File: src/rtl/alu_pipe_exe_unit_pkg.sv
// rtl/alu_pipe_exe_unit_pkg.sv - shared ALU widths, default tag widths and op encodings
package alu_pipe_exe_unit_pkg;

    localparam int DATA_LEN     = 32;
    localparam int ALU_OP_WIDTH = 4;
    localparam int RRF_TAG_LEN  = 6;
    localparam int ROB_TAG_LEN  = 6;

    typedef enum logic [ALU_OP_WIDTH-1:0] {
        ALU_ADD  = 4'd0,
        ALU_SUB  = 4'd1,
        ALU_AND  = 4'd2,
        ALU_OR   = 4'd3,
        ALU_XOR  = 4'd4,
        ALU_SLL  = 4'd5,
        ALU_SRL  = 4'd6,
        ALU_SRA  = 4'd7,
        ALU_SLT  = 4'd8,
        ALU_SLTU = 4'd9
    } alu_op_e;

endpackage

File: src/rtl/alu_pipe_exe_unit_stage.sv
// rtl/alu_pipe_exe_unit_stage.sv - one result stage: valid bit with clear, payload with load enable
module alu_pipe_exe_unit_stage #(
    parameter int DATA_W    = 32,
    parameter int RRF_TAG_W = 6,
    parameter int ROB_TAG_W = 6
) (
    input  logic                 clk,
    input  logic                 rst,
    input  logic                 load,
    input  logic                 clear,
    input  logic                 valid,
    input  logic [DATA_W-1:0]    result,
    input  logic                 write_rrf,
    input  logic [RRF_TAG_W-1:0] rrf_tag,
    input  logic [ROB_TAG_W-1:0] rob_tag,
    output logic                 q_valid,
    output logic [DATA_W-1:0]    q_result,
    output logic                 q_write_rrf,
    output logic [RRF_TAG_W-1:0] q_rrf_tag,
    output logic [ROB_TAG_W-1:0] q_rob_tag
);

    always_ff @(posedge clk or posedge rst) begin
        if (rst) begin
            q_valid <= 1'b0;
        end else if (clear) begin
            q_valid <= 1'b0;
        end else if (load) begin
            q_valid <= valid;
        end
    end

    // Payload is don't-care while invalid, so it carries no reset.
    always_ff @(posedge clk) begin
        if (load) begin
            q_result    <= result;
            q_write_rrf <= write_rrf;
            q_rrf_tag   <= rrf_tag;
            q_rob_tag   <= rob_tag;
        end
    end

endmodule

File: src/rtl/alu_pipe_exe_unit.sv
// rtl/alu_pipe_exe_unit.sv - pipelined ALU execute unit with writeback handshake and flush
// Optional perf counters enabled by defining ALU_PIPE_PERF_CNT_EN.
module alu_pipe_exe_unit
    import alu_pipe_exe_unit_pkg::*;
#(
    parameter int DATA_W    = DATA_LEN,
    parameter int LATENCY   = 1,
    parameter int RRF_TAG_W = RRF_TAG_LEN,
    parameter int ROB_TAG_W = ROB_TAG_LEN
) (
    input  logic                    clk_i,
    input  logic                    reset_i,
    input  logic                    issue_i,
    output logic                    issue_ready_o,
    input  logic [ALU_OP_WIDTH-1:0] alu_op_i,
    input  logic [DATA_W-1:0]       src1_i,
    input  logic [DATA_W-1:0]       src2_i,
    input  logic                    if_write_rrf_i,
    input  logic [RRF_TAG_W-1:0]    rrf_tag_i,
    input  logic [ROB_TAG_W-1:0]    rob_tag_i,
    input  logic                    kill_i,
    input  logic                    wb_ready_i,
    output logic [DATA_W-1:0]       result_o,
    output logic [RRF_TAG_W-1:0]    rrf_tag_o,
    output logic [ROB_TAG_W-1:0]    rob_tag_o,
    output logic                    wb_valid_o,
    output logic                    rob_we_o,
    output logic                    rrf_we_o
`ifdef ALU_PIPE_PERF_CNT_EN
    ,
    output logic [31:0]             perf_issued_o,
    output logic [31:0]             perf_killed_o
`endif
);

    localparam int SH_W = $clog2(DATA_W);

    // Index 0 is the issue side (ALU output), index LATENCY the writeback stage.
    logic [LATENCY:0]     v;
    logic [LATENCY:0]     wr;
    logic [DATA_W-1:0]    res [0:LATENCY];
    logic [RRF_TAG_W-1:0] rrf [0:LATENCY];
    logic [ROB_TAG_W-1:0] rob [0:LATENCY];
    logic [LATENCY:1]     acc;
    logic [DATA_W-1:0]    alu_result;
    logic [SH_W-1:0]      shamt;

    assign shamt = src2_i[SH_W-1:0];

    always_comb begin
        alu_result = '0;
        case (alu_op_e'(alu_op_i))
            ALU_ADD:  alu_result = src1_i + src2_i;
            ALU_SUB:  alu_result = src1_i - src2_i;
            ALU_AND:  alu_result = src1_i & src2_i;
            ALU_OR:   alu_result = src1_i | src2_i;
            ALU_XOR:  alu_result = src1_i ^ src2_i;
            ALU_SLL:  alu_result = src1_i << shamt;
            ALU_SRL:  alu_result = src1_i >> shamt;
            ALU_SRA:  alu_result = $unsigned($signed(src1_i) >>> shamt);
            ALU_SLT:  alu_result = {{(DATA_W-1){1'b0}}, $signed(src1_i) < $signed(src2_i)};
            ALU_SLTU: alu_result = {{(DATA_W-1){1'b0}}, src1_i < src2_i};
            default:  alu_result = '0;
        endcase
    end

    assign v[0]   = issue_i;
    assign wr[0]  = if_write_rrf_i;
    assign res[0] = alu_result;
    assign rrf[0] = rrf_tag_i;
    assign rob[0] = rob_tag_i;

    // A stage accepts when empty or when everything downstream moves; bubbles collapse.
    always_comb begin
        logic a;
        a   = wb_ready_i;
        acc = '0;
        for (int k = LATENCY; k >= 1; k--) begin
            a      = !v[k] | a;
            acc[k] = a;
        end
    end

    for (genvar k = 1; k <= LATENCY; k++) begin : g_stage
        alu_pipe_exe_unit_stage #(
            .DATA_W    (DATA_W),
            .RRF_TAG_W (RRF_TAG_W),
            .ROB_TAG_W (ROB_TAG_W)
        ) u_stage (
            .clk         (clk_i),
            .rst         (reset_i),
            .load        (acc[k]),
            .clear       (kill_i),
            .valid       (v[k-1]),
            .result      (res[k-1]),
            .write_rrf   (wr[k-1]),
            .rrf_tag     (rrf[k-1]),
            .rob_tag     (rob[k-1]),
            .q_valid     (v[k]),
            .q_result    (res[k]),
            .q_write_rrf (wr[k]),
            .q_rrf_tag   (rrf[k]),
            .q_rob_tag   (rob[k])
        );
    end

    assign issue_ready_o = acc[1];
    assign wb_valid_o    = v[LATENCY];
    assign result_o      = res[LATENCY];
    assign rrf_tag_o     = rrf[LATENCY];
    assign rob_tag_o     = rob[LATENCY];
    assign rob_we_o      = v[LATENCY] & wb_ready_i & !kill_i;
    assign rrf_we_o      = rob_we_o & wr[LATENCY];

`ifdef ALU_PIPE_PERF_CNT_EN
    logic [32:0] killed_sum;

    assign killed_sum = {1'b0, perf_killed_o} + 33'($countones(v[LATENCY:1]));

    always_ff @(posedge clk_i or posedge reset_i) begin
        if (reset_i) begin
            perf_issued_o <= '0;
            perf_killed_o <= '0;
        end else begin
            if (issue_i && issue_ready_o && perf_issued_o != 32'hFFFF_FFFF) begin
                perf_issued_o <= perf_issued_o + 32'd1;
            end
            if (kill_i) begin
                perf_killed_o <= killed_sum[32] ? 32'hFFFF_FFFF : killed_sum[31:0];
            end
        end
    end
`endif

endmodule

File: config.mk
export PLATFORM = asap7
export DESIGN_NAME = alu_pipe_exe_unit
export DESIGN_NICKNAME = d
export VERILOG_FILES = /design/src/rtl/alu_pipe_exe_unit_pkg.sv /design/src/rtl/alu_pipe_exe_unit_stage.sv /design/src/rtl/alu_pipe_exe_unit.sv
export SDC_FILE = /design/constraint.sdc
export NUM_CORES = 1
export LEC_CHECK = 0
export BUFFER_PORTS_ARGS = -buffer_cell BUFx2_ASAP7_75t_R
export CAP_MARGIN = 0
export CORE_AREA = 1 1 23 23.2
export CORNER = TC
export CTS_BUF_LIST = BUFx4_ASAP7_75t_R BUFx8_ASAP7_75t_R
export DETAILED_ROUTE_END_ITERATION = 16
export DIE_AREA = 0 0 24 24.2
export PLACE_DENSITY_LB_ADDON = 0.12
export SYNTH_ARGS = -nofsm -noshare
export SYNTH_HDL_FRONTEND = slang
export SYNTH_SLANG_ARGS = --single-unit
export TNS_END_PERCENT = 1
File: constraint.sdc
# times in ps, capacitances in fF
create_clock -name clk_i -period 1940 [get_ports clk_i]
set_clock_uncertainty 10 [all_clocks]
set_input_delay 582 -clock clk_i [delete_from_list [all_inputs] [get_ports clk_i]]
set_output_delay 582 -clock clk_i [all_outputs]
set_load 0.5 [all_outputs]
==> metrics list, run 1 <==
- The flow ran to the end, and the final reports show no timing, DRC or antenna violations.
* Total negative setup slack: 0 ps
* Starting density of the core: 34.9%
* Ratio of total power to cell area: 973 nW/µm²
- Of all nets on the critical path, the largest fanout is 15.
* Synthesized cell area: 167 µm²
- Crit end category: output port
- Period Utilization, post-route: 67.9%
- Synthesized netlist net count: 1,677
- Register-to-register path setup slack: 1596 ps
* Worst Hold Path Cells: 1
- STA classifies the critical path startpoint as an input pin.
* Wire length per cell: 3.55 µm
- Req. time, crit path: 1348 ps
- Die span in y: 24.2 µm
- Dividing the detail-routed via count by the number of cells gives 9.03.
- Most used cells in the layout excluding fill and tap cells: AO21x1_ASAP7_75t_R, INVx1_ASAP7_75t_R, BUFx2_ASAP7_75t_R, OA211x2_ASAP7_75t_R, AND2x2_ASAP7_75t_R
- In this run the worst hold path is classified as register to register.
* Number of DRC markers in iteration 0: 511
* Fraction of layout cells with a size suffix above 1: 44.4%
- Worst slack at placement: 622 ps
- Worst-path clk slew: 17 ps
- Internal power comes to 96.5 µW.
- Once layout is complete, the utilization of the core stands at 36.2%.
* Cell at the root of the clock tree: BUFx8_ASAP7_75t_R
- Counting every instance in the synthesized netlist gives 1,587.
- Across every metal layer, demand over resource in global routing totals 12.4%.
- A synthesized cell averages 0.106 µm².
- The floorplan has 81 rows.
- At the later pin of the worst-skew pair, clock insertion delay measures 48 ps.
- Final cell count without fillers: 1,765
- Post-cts resize count: 0
* Switching power: 72.5 µW
- Post-CTS setup repair buffer count: 0
* Ports placed on the boundary: 134
* Total congestion overflow: 0
* Core footprint: 479 µm²
- Most common library cell in the layout ignoring fill and taps: AO21x1_ASAP7_75t_R
- In this run the remaining antenna-violating nets after routing total 0.
- By startpoint and endpoint, the worst setup path is classified as input pin to output port.
- The first global-routing pass estimated 8790 µm of wire.
- Worst Reg2Reg Path Length in Cells: 5
- Capture endpoint of the worst hold path: g_stage[1].u_stage.q_result[18]
- For this run, the register share of the synthesized area comes to 8.06%.
- Final hold violations: 0
- Measured against its own limit, the worst slew margin works out to 29.3%.
- In this run the critical register-to-register path is launched from g_stage[1].u_stage.q_valid.
- Setup repair after global routing left no endpoint under its margin.
- The longest clock path from root to sink contains 2 buffers.
- For this design the static power due to leakage is 137 nW.
- Routed WL: 6270 µm
- From left edge to right edge, the die measures 24 µm.
- Unique masters post-synth: 44
- Max Clock Freq: 759 MHz
- Detailed-route via count: 15,939
- Of the total power, registers draw 19.9%.
- In the post-route analysis, the smallest setup slack over all paths is 622 ps.
* Tmin final: 1318 ps
- Layout overhead on the synthesized area: 3.80%
- At the end of routability-driven placement, the weighted congestion stood at 0.633.
- Launch instance of the worst min-delay path: g_stage[1].u_stage.q_result[18]
* Transition time at the pin with the least slew margin: 226 ps
* Number of nets in the layout: 1,692
* Antenna diodes: 0
- Count of warnings emitted by yosys: 1
- Worst hold slack: 42.8 ps
- Final number of setup-violating endpoints: 0
- The H-tree was split into 2 levels.
- For this run, the detailed router's first-pass iteration total came to 4.
- Fill cells: 2,525
- Flip-flop and latch count after synthesis: 46
- The number of clock buffers added by TritonCTS is 5.
- In this run switching power makes up 42.9% of total power.
- After detailed routing, the number of remaining DRC violations is 0.
- Maximum number of pins on one net before global-route repair: 77
* RR Endpoint: g_stage[1].u_stage.q_result[19]
- Detailed placement HPWL: 5010 µm
- Clock group share of total power: 12.2%
- Die Footprint: 581 µm²
* IR drop worst, VDD: 0.000943 V
- Vias in the first global route: 13,333
- Buffers on Ports: 133
- The tree built by TritonCTS fans out to 46 sinks.
- Hold repair after CTS inserted 0 buffers.
* Dominant synthesized flop cell: DFFHQNx1_ASAP7_75t_R
- Counting tap cells, the placed design contains a total of 1,757 instances.
- Clock tree from TritonCTS: done
- At the worst endpoint, the arrival time is 726 ps.
* Proportion of register bits with asynchronous set or reset after synthesis: 2.17%
- Final count of pins violating max slew: 0
- Combinational cells account for 67.9% of the total power.
- MaxCap Viol Count: 0
layer usage:
layer  track usage [%]  wire length [µm]
M2                29.2              2450
M3                25.5              3030
M7                   0                 0
M5                1.23                79
M6                   0                 2
M4                4.04               714
power by group through the flow:
stage          clock network [mW]  logic, mW  registers [mW]
6_report                   0.0206      0.115          0.0337
3_5_place_dp                    0      0.113          0.0346
2_1_floorplan                   0     0.0925          0.0345
4_1_cts                    0.0213      0.114          0.0337
5_1_grt                    0.0220      0.119          0.0338
3_3_place_gp                    0      0.113          0.0346
worst max-delay path: stages:
cell and delay [ps]:
BUFx2_ASAP7_75t_R 24, INVx1_ASAP7_75t_R 43, OR4x1_ASAP7_75t_R 47, INVx1_ASAP7_75t_R 10
BUFx2_ASAP7_75t_R 17
worst max path at each step:
| stage | end | slack [ps] | from | cells past startpoint |
|---|---|---|---|---|
| final | rrf_we_o | 622 | wb_ready_i | 5 |
| after CTS | rrf_we_o | 622 | wb_ready_i | 5 |
| after detailed placement | rrf_we_o | 622 | wb_ready_i | 5 |
| after global placement | rrf_we_o | 621 | wb_ready_i | 5 |
| after floorplan | issue_ready_o | 692 | wb_ready_i | 3 |
| after global routing | rrf_we_o | 616 | wb_ready_i | 5 |
registers in the layout, summed over array words and instances, names as in the netlist:
name	flops
g_stage.u_stage.q_result	32
g_stage.u_stage.q_rob_tag	6
g_stage.u_stage.q_rrf_tag	6
g_stage.u_stage.q_valid	1
g_stage.u_stage.q_write_rrf	1
final cells by class:
cell class / instances / area [µm²] / area share [%]
Tap cell: 162 / 4.72 / 2.72
Clock buffer: 7 / 1.15 / 0.663
Sequential cell: 46 / 13.5 / 7.77
Inverter: 148 / 6.56 / 3.78
Multi-Input combinational cell: 1253 / 137 / 78.7
Timing Repair Buffer: 147 / 10.9 / 6.29
Clock inverter: 1 / 0.0583 / 0.0336
Tie cell: 1 / 0.0437 / 0.0252
logic make-up after synthesis:
| logic type | after synthesis | share of synthesized area, % |
|---|---|---|
| buf+inv | 287 | 10.2 |
| simple gates | 458 | 24.5 |
| flops | 46 | 8.06 |
| compound gates | 671 | 46.3 |
| other cells | 1 | 0.0261 |
| fa+ha+maj | 63 | 5.11 |
| xor+xnor | 61 | 5.86 |
through the flow:
stage                     power (mW)  area [µm²]
after floorplan                0.127         167
after detailed placement       0.148         173
after global placement         0.148         173
after global routing           0.175         174
final                          0.169         174
after CTS                      0.169         174
cell usage after synthesis, types with 15 or more instances:
library cell / count / share of area (%)
AO21x1_ASAP7_75t_R: 207 / 11
INVx1_ASAP7_75t_R: 146 / 3.8
OA211x2_ASAP7_75t_R: 129 / 9.0
AND2x2_ASAP7_75t_R: 128 / 6.7
BUFx2_ASAP7_75t_R: 120 / 5.2
OA21x2_ASAP7_75t_R: 98 / 6.0
NAND2x1_ASAP7_75t_R: 87 / 4.5
MAJx2_ASAP7_75t_R: 59 / 4.6
OR3x1_ASAP7_75t_R: 56 / 2.9
NOR2x1_ASAP7_75t_R: 53 / 2.8
OR2x2_ASAP7_75t_R: 46 / 2.4
DFFHQNx1_ASAP7_75t_R: 45 / 7.8
AND3x1_ASAP7_75t_R: 42 / 2.2
OAI21x1_ASAP7_75t_R: 37 / 2.6
AOI21x1_ASAP7_75t_R: 36 / 2.5
AO221x1_ASAP7_75t_R: 32 / 2.8
XOR2x2_ASAP7_75t_R: 32 / 3.1
AO32x1_ASAP7_75t_R: 30 / 2.1
AOI211x1_ASAP7_75t_R: 28 / 2.9
XNOR2x2_ASAP7_75t_R: 27 / 2.6
AOI22x1_ASAP7_75t_R: 24 / 2.1
OR4x1_ASAP7_75t_R: 19 / 1.2
AND4x1_ASAP7_75t_R: 17 / 1.0
BUFx3_ASAP7_75t_R: 15 / 0.78
Note: power is estimated with default switching activity, not from simulation.
==> inputs of run 2 (changes only) <==
==> constraint.sdc (replaced) <==
# times in ps, capacitances in fF
create_clock -name clk_i -period 1290 [get_ports clk_i]
set_clock_uncertainty 10 [all_clocks]
set_input_delay 387 -clock clk_i [delete_from_list [all_inputs] [get_ports clk_i]]
set_output_delay 387 -clock clk_i [all_outputs]
set_load 0.5 [all_outputs]
==> run 2 against run 1 <==
  * Critical path type is now input pin to register
  * Cell area barely moved
  * Sequential share of layout area barely moved
  * Critical endpoint is now g_stage[1].u_stage.q_result[0]
  * Largest power group unchanged
  * Die area stayed put
==> metrics list, run 2 (synthesis results as in run 1) <==
- Outcome: finished clean (unchanged)
- Placed cell areas: 173 µm² (unchanged)
* Worst hold slack: 42.7 ps (was 42.8 ps)
- Crit end category: register (was output port)
- Leakage power: 137 nW (about the same)
- The effective utilization at floorplan is 34.9% (unchanged).
- Routed WL: 6270 µm (about the same)
- The worst relative slew slack is 20.5% (was 29.3%).
- The buffer type at the clock tree root is BUFx8_ASAP7_75t_R (unchanged).
* Placed Cells: 1,757 (unchanged)
- The average vias per placed instance came to 9.05 (was 9.03).
* Largest register FFs: 32 (unchanged)
- First-pass detailed-route iteration total: 4 (unchanged)
- The critical path startpoint category is an input pin (unchanged).
- The classification of the worst setup path is input pin to register (was input pin to output port).
- The net total in the final layout was 1,692 (unchanged).
- Standard-cell row count: 81 (unchanged)
* Die extent in x: 24 µm (unchanged)
* Buffers and inverters on the worst path: 2 (was 4)
- The final critical path takes up 78.2% of the cycle.
- The height of the die came to 24.2 µm (unchanged).
- The endpoint required time on the critical path is 1317 ps (was 1348 ps).
- Detailed-route via count: 15,980 (was 15,939)
- Critical-path top delay cell: INVx2_ASAP7_75t_R (was OR4x1_ASAP7_75t_R)
- The number of buffers inserted by port buffering came to 133 (unchanged).
- The signal arrival time at the worst endpoint was 1037 ps (was 726 ps).
- Setup repair after global routing missed its margin: no (unchanged)
- CTS H-Tree Depth: 2 (unchanged)
- Die Footprint: 581 µm² (unchanged)
- Worst slack at placement: 240 ps (was 622 ps)
* Maximum number of pins on one net before global-route repair: 79 (was 77)
- The worst min-delay path class is register to register (unchanged).
* Vias in the first global route: 13,426 (was 13,333)
- The final number of max-transition violations came to 0 (unchanged).
- Register bank with the most flops: g_stage.u_stage.q_result (unchanged)
* Largest buffer count on any clock path: 2 (unchanged)
- PnR Total Power: 253 µW (was 169 µW)
- Wire length of the first global-routing pass: 8790 µm (about the same)
- Top delay family on crit path: compound AO/OA/AOI/OAI gates (was buffers and inverters)
- The clock latency at the later pin of the worst-skew pair is 49 ps (was 48 ps).
- Most common library cell in the layout ignoring fill and taps: AO21x1_ASAP7_75t_R (unchanged)
- Transition time at the pin with the least slew margin: 254 ps (was 226 ps)
- The DRC violations left came to 0 (unchanged).
* Clock tree from TritonCTS: done (unchanged)
* Setup WS post-layout: 281 ps (was 622 ps)
* Antenna diodes: 0 (unchanged)
* Ports placed on the boundary: 134 (unchanged)
* Num CTS Buffers: 5 (unchanged)
- The post-layout instance area came to 174 µm² (about the same).
- The ratio of cells with drive above 1 in the final layout came to 44.4% (unchanged).
* Number of buffers inserted by hold repair at cts: 0 (unchanged)
* Number of DRC markers in iteration 0: 436 (was 511)
* Ratio of total power to cell area: 1460 nW/µm² (was 973 nW/µm²)
- Core footprint: 479 µm² (unchanged)
* Util after Layout: 36.2% (about the same)
- The final weighted congestion of routability-driven global placement came to 0.626 (was 0.633).
- Most used cells in the layout excluding fill and tap cells: AO21x1_ASAP7_75t_R, INVx1_ASAP7_75t_R, BUFx2_ASAP7_75t_R, OA211x2_ASAP7_75t_R, AND2x2_ASAP7_75t_R (unchanged)
- IR drop worst, VDD: 0.00173 V (was 0.000943 V)
* MaxCap Viol Count: 0 (unchanged)
- Max FO, Critical Path: 35 (was 15)
- The post-route non-filler standard cell count came to 1,765 (unchanged).
* Tmin final: 1009 ps
- The global-route usage over all layers is 12.4% (about the same).
* Wire length per cell: 3.55 µm (about the same)
- Number of sinks driven by the clock tree: 46 (unchanged)
- The post-CTS resize count is 0 (unchanged).
- Final hold violations: 0 (unchanged)
- Cell-by-cell trace of the critical path: BUFx2 -> INVx2 -> AO221x1 -> AO211x2 -> AO21x1 -> AOI221x1 -> OA21x2 -> OA31x2 -> OA21x2 -> OA211x2 -> FAx1 -> OR4x1 -> OA21x2 -> OA211x2 -> OA211x2 -> OA22x2 -> NAND2x1 (was BUFx2 -> INVx1 -> OR4x1 -> INVx1 -> BUFx2)
- Post-CTS setup repair buffer count: 0 (unchanged)
- The biggest cell delay along the critical path is 85 ps (was 47 ps).
- ANT nets after route: 0 (unchanged)
- The global-route congestion overflow total came to 0 (unchanged).
* Worst-path clk slew: 18 ps (was 17 ps)
* Leading registers by flop count: g_stage.u_stage.q_result x32, g_stage.u_stage.q_rob_tag x6, g_stage.u_stage.q_rrf_tag x6 (unchanged)
* Total negative setup slack: 0 ps (unchanged)
* Max Clock Freq: 991 MHz
* Layout overhead on the synthesized area: 3.74% (was 3.80%)
- The HPWL reported at the end of detailed placement came to 5010 µm (about the same).
* Final number of setup-violating endpoints: 0 (unchanged)
run 2: worst paths after layout:
check | start | endpoint | slack (ps) | depth (start not counted)
setup / recovery | src2_i[2] | g_stage[1].u_stage.q_result[0] | 281 | 17
min in group asynchronous | reset_i | g_stage[1].u_stage.q_valid | 322 | 2
setup reg to reg | g_stage[1].u_stage.q_valid | g_stage[1].u_stage.q_result[22] | 943 | 5
hold reg to reg | g_stage[1].u_stage.q_result[9] | g_stage[1].u_stage.q_result[9] | 43 | 1
max in group asynchronous | reset_i | g_stage[1].u_stage.q_valid | 934 | 2
hold / removal | g_stage[1].u_stage.q_result[9] | g_stage[1].u_stage.q_result[9] | 43 | 1
run 2: routing by layer:
layer  GRT usage (%)  routed length, µm  part of all wire [%]
M2              29.2               2490                    40
M3              25.3               3010                    48
M4              4.10                674                    11
M5              1.33                 93                   1.5
M6                 0                  0                     0
M7                 0                  0                     0
run 2: layout make-up:
class | instances | area, µm²
Clock inverter | 3 | 0.248
Inverter | 148 | 6.56
Multi-Input combinational cell | 1253 | 137
Fill cell | 2564 | 306
Clock buffer | 5 | 0.875
Tie cell | 1 | 0.0437
Sequential cell | 46 | 13.5
Timing Repair Buffer | 147 | 10.9
Tap cell | 162 | 4.72
run 2: where the power goes:
part / total (mW) / switching (mW) / internal [mW]
registers: 0.0506 / 0.00187 / 0.0487
clock network: 0.0296 / 0.0153 / 0.0143
logic: 0.173 / 0.0937 / 0.0790
total: 0.253 / 0.111 / 0.142
run 2: worst reg2reg max path: stages (launching register included):
cell and delay [ps]:
DFFASRHQNx1_ASAP7_75t_R 84, NOR2x1_ASAP7_75t_R 29, BUFx3_ASAP7_75t_R 44, AOI21x1_ASAP7_75t_R 92, AO32x1_ASAP7_75t_R 60, AO21x1_ASAP7_75t_R 17
==> inputs of run 3 (changes only) <==
--- a/config.mk
+++ b/config.mk
@@ -5,13 +5,14 @@
 export SDC_FILE = /design/constraint.sdc
 export NUM_CORES = 1
 export LEC_CHECK = 0
+export ABC_AREA = 1
 export BUFFER_PORTS_ARGS = -buffer_cell BUFx2_ASAP7_75t_R
 export CAP_MARGIN = 0
-export CORE_AREA = 1 1 23 23.2
+export CORE_AREA = 1 1 25.7 25.9
 export CORNER = TC
 export CTS_BUF_LIST = BUFx4_ASAP7_75t_R BUFx8_ASAP7_75t_R
 export DETAILED_ROUTE_END_ITERATION = 16
-export DIE_AREA = 0 0 24 24.2
+export DIE_AREA = 0 0 26.7 26.9
 export PLACE_DENSITY_LB_ADDON = 0.12
 export SYNTH_ARGS = -nofsm -noshare
 export SYNTH_HDL_FRONTEND = slang
==> constraint.sdc (replaced) <==
# times in ps, capacitances in fF
create_clock -name clk_i -period 890 [get_ports clk_i]
set_clock_uncertainty 10 [all_clocks]
set_input_delay 267 -clock clk_i [delete_from_list [all_inputs] [get_ports clk_i]]
set_output_delay 267 -clock clk_i [all_outputs]
set_load 0.5 [all_outputs]
==> run 3 against run 2 <==
  * Wire length is 23% higher
  * Combinational power is 66% higher
  * Sequential share of layout area is 1.6 points lower
  * Register-to-register slack worse by 330 ps
  * Hold slack worse by 0.15 ps
  * Final cell count is 32% higher
  * Clock power is 51% higher
  * Setup slack worse by 77 ps
  * Global-route usage is 0.12 points higher
  * Via count is 18% higher
  * Cell area is 26% higher
  * Non-clock buffer count is 3 higher
==> metrics list, run 3 <==
- Outcome: finished clean (unchanged)
- The net total in the final layout came to 2,244 (was 1,692).
* Most common library cell in the layout ignoring fill and taps: OAI21x1_ASAP7_75t_R (was AO21x1_ASAP7_75t_R)
- Vias in the first global route: 15,675 (was 13,426)
* Layout overhead on the synthesized area: 4.05% (was 3.74%)
- Total congestion overflow: 0 (unchanged)
- The pin count of the biggest net entering global routing came to 67 (was 79).
- The post-synthesis compound-gate area fraction was 41.9% (was 46.3%).
- Type of the most critical hold path: register to register (unchanged)
- The average footprint of a synthesized cell is 0.100 µm² (was 0.106 µm²).
- ANT nets after route: 0 (unchanged)
- The post-synthesis instance area came to 211 µm² (was 167 µm²).
- The adder-cell area share of the yosys netlist is 0.761% (was 5.11%).
* Unique masters post-synth: 44 (unchanged)
- The classification of the worst setup path is input pin to register (unchanged).
* Post-synth top area cell: OAI21x1_ASAP7_75t_R (was AO21x1_ASAP7_75t_R)
- The number of design-rule violations left by the first detailed-router iteration was 289 (was 436).
- Buffers on Ports: 133 (unchanged)
- Number of sinks driven by the clock tree: 46 (unchanged)
- Standard-cell row count: 91 (was 81)
- The slew at the pin closest to its max-slew limit is 247 ps (was 254 ps).
- Crit end category: register (unchanged)
- Die Footprint: 718 µm² (was 581 µm²)
- The count of synthesis-stage warnings from yosys came to 1 (unchanged).
- The most used flip-flop cell after synthesis was DFFHQNx1_ASAP7_75t_R (unchanged).
- The number of ports placed on the die boundary is 134 (unchanged).
- The maximum vdd ir drop came to 0.000614 V (was 0.00173 V).
* Routed WL: 7680 µm (was 6270 µm)
- Most used cells in the layout excluding fill and tap cells: OAI21x1_ASAP7_75t_R, NAND2x1_ASAP7_75t_R, INVx1_ASAP7_75t_R, NOR2x1_ASAP7_75t_R, AOI21x1_ASAP7_75t_R (was AO21x1_ASAP7_75t_R, INVx1_ASAP7_75t_R, BUFx2_ASAP7_75t_R, OA211x2_ASAP7_75t_R, AND2x2_ASAP7_75t_R).
* Final hold violations: 0 (unchanged)
- The global-route wire length before repair was 10,700 µm (was 8790 µm).
- Basic-gate share of the synthesized area counting and, or, nand and nor cells: 35.8% (was 24.5%)
- The proportion of synthesized flip-flops having asynchronous set or reset came to 2.17% (unchanged).
* First-pass detailed-route iteration total: 4 (unchanged)
* Starting density of the core: 34.9% (about the same)
* Placed cell areas: 218 µm² (was 173 µm²)
- The CTS buffer count is 5 (unchanged).
- Vias per cell: 8.08 (was 9.05)
* Critical path arrival: 709 ps (was 1037 ps)
- The post-CTS resize count is 0 (unchanged).
- Finished layout cell area: 219 µm² (was 174 µm²)
- The global-route usage over all layers is 12.5% (was 12.4%).
* Max FO, Critical Path: 65 (was 35)
- The total number of vias was 18,884 (was 15,980).
- Total negative setup slack: 0 ps (unchanged)
- Die extent in x: 26.7 µm (was 24 µm)
- Total DRC errors in the routed layout: 0 (unchanged)
* Final count of pins violating max slew: 0 (unchanged)
- Max Clock Freq: 1460 MHz
- The number of H-tree branching levels was 2 (unchanged).
- Req. time, crit path: 913 ps (was 1317 ps)
* Core footprint: 605 µm² (was 479 µm²)
- Share of synthesized area occupied by flip-flops and latches: 6.40% (was 8.06%)
- Synthesized netlist net count: 2,195 (was 1,677)
- Gp weighted congestion: 0.658 (was 0.626)
- Register bank with the most flops: g_stage.u_stage.q_result (unchanged)
* Wire length per cell: 3.29 µm (was 3.55 µm)
- The cts-stage hold buffer count was 0 (unchanged).
- Clock tree from TritonCTS: done (unchanged)
- Main combinational cell family by area after synthesis: compound AO/OA/AOI/OAI gates (unchanged)
* MaxCap Viol Count: 0 (unchanged)
* Flip-flop and latch count after synthesis: 46 (unchanged)
* Fill cells: 3,252 (was 2,564)
* Fraction of layout cells with a size suffix above 1: 21.3% (was 44.4%)
* Largest buffer count on any clock path: 2 (unchanged)
* Antenna diodes: 0 (unchanged)
* Post-CTS setup repair buffer count: 0 (unchanged)
- Leading registers by flop count: g_stage.u_stage.q_result x32, g_stage.u_stage.q_rob_tag x6, g_stage.u_stage.q_rrf_tag x6 (unchanged).
* Source-to-sink clock delay at the later pin of the worst-skew pair: 50 ps (was 49 ps)
- Period Utilization, post-route: 77.1%
- Startpoint Class: input pin (unchanged)
- Tmin final: 686 ps
- The static power due to leakage was 172 nW (was 137 nW).
- Setup repair after global routing missed its margin: no (unchanged).
- Ratio of total power to cell area: 1840 nW/µm² (was 1460 nW/µm²)
- The height of the die is 26.9 µm (was 24.2 µm).
* Final number of setup-violating endpoints: 0 (unchanged)
* Xor and xnor fraction of the mapped netlist area: 4.57% (was 5.86%)
- The HPWL reported at the end of detailed placement came to 6540 µm (was 5010 µm).
- Cell at the root of the clock tree: BUFx8_ASAP7_75t_R (unchanged)
- Largest register FFs: 32 (unchanged)
- Most numerous cell in the Yosys netlist: OAI21x1_ASAP7_75t_R (was AO21x1_ASAP7_75t_R)
- The area fraction of the dominant cell type after synthesis came to 17.8% (was 10.8%).
* Worst-path clk slew: 19 ps (was 18 ps)
- Number of instances in the synthesized netlist: 2,105 (was 1,587)
* Most frequent cells after synthesis: OAI21x1_ASAP7_75t_R, NAND2x1_ASAP7_75t_R, INVx1_ASAP7_75t_R, NOR2x1_ASAP7_75t_R, AOI21x1_ASAP7_75t_R (was AO21x1_ASAP7_75t_R, INVx1_ASAP7_75t_R, OA211x2_ASAP7_75t_R, AND2x2_ASAP7_75t_R, BUFx2_ASAP7_75t_R)
- Cell types with the largest area share after synthesis: OAI21x1_ASAP7_75t_R, AOI21x1_ASAP7_75t_R, NAND2x1_ASAP7_75t_R (was AO21x1_ASAP7_75t_R, OA211x2_ASAP7_75t_R, DFFHQNx1_ASAP7_75t_R)
- Worst slew margin relative to its limit: 22.7% (was 20.5%)
run 3: cell count changes in the layout (fill, tap and decap cells not counted), sizes merged, moves of 44 or more:
cell	change
AOI21	+211
OR2	-44
NOR2	+217
NAND2	+243
OAI21	+284
OA211	-125
MAJ	-53
INV	+137
AO21	-97
run 3: area by class of cell:
cell class                      instances  area (µm²)  area share (%)
Multi-Input combinational cell       1665         175            79.8
Tie cell                                1      0.0437          0.0199
Clock inverter                          3       0.248           0.113
Tap cell                              182        5.31            2.42
Inverter                              285        12.9            5.87
Clock buffer                            5       0.875           0.399
Sequential cell                        46        13.5            6.15
Timing Repair Buffer                  150        11.4            5.22
run 3: cells by family (layout without fill, tap and decap cells):
group | after synthesis | in the layout
simple gates | 811 | 811
compound gates | 784 | 784
buf+inv | 393 | 443
xor+xnor | 60 | 60
flops | 46 | 46
fa+ha+maj | 10 | 10
other cells | 1 | 1
run 3: critical path, cell delays in order:
cell and delay (ps):
BUFx3_ASAP7_75t_R 53, INVx3_ASAP7_75t_R 30, BUFx6f_ASAP7_75t_R 42, AO21x1_ASAP7_75t_R 63
OAI21x1_ASAP7_75t_R 15, AOI21x1_ASAP7_75t_R 17, NOR2x1_ASAP7_75t_R 17, NOR2x1_ASAP7_75t_R 22
INVx1_ASAP7_75t_R 19, AOI21x1_ASAP7_75t_R 13, NAND2x1_ASAP7_75t_R 24, NOR3x1_ASAP7_75t_R 29
OAI21x1_ASAP7_75t_R 16
run 3: through the flow:
stage	std cells	total power, mW	setup slack, ps	utilization (%)	hold WS (ps)
detailed placement	2329	0.359	167	36.1	42.7
global route	2337	0.419	199	36.3	44.9
finish	2337	0.404	204	36.3	42.6
global placement	2329	0.359	171	36.1	42.2
floorplan	2105	0.306	240	-	40.2
CTS	2337	0.404	220	36.3	42.8
run 3: worst paths after layout:
check	start	to	slack, ps	cells after the start
max in group asynchronous	reset_i	g_stage[1].u_stage.q_valid	655	2
min	g_stage[1].u_stage.q_result[2]	g_stage[1].u_stage.q_result[2]	43	1
min reg2reg	g_stage[1].u_stage.q_result[2]	g_stage[1].u_stage.q_result[2]	43	1
max reg2reg	g_stage[1].u_stage.q_valid	g_stage[1].u_stage.q_result[19]	614	4
min in group asynchronous	reset_i	g_stage[1].u_stage.q_valid	201	2
max	src2_i[2]	g_stage[1].u_stage.q_result[14]	204	13
run 3: per-layer routing:
layer	up-vias	part of all wire [%]	routed length [µm]	global-route usage [%]
M1	6953	-	-	-
M2	10664	41	3170	30.9
M3	1184	48	3690	25.1
M4	81	9.3	715	3.13
M5	2	1.2	89	1.21
M6	0	0.16	12	0.201
M7	-	0	0	0
run 3: where the power goes:
group / switching (mW) / internal (mW) / total (mW)
combinational: 0.191 / 0.0956 / 0.287
sequential: 0.00219 / 0.0706 / 0.0728
clock: 0.0240 / 0.0208 / 0.0448
total: 0.217 / 0.187 / 0.404
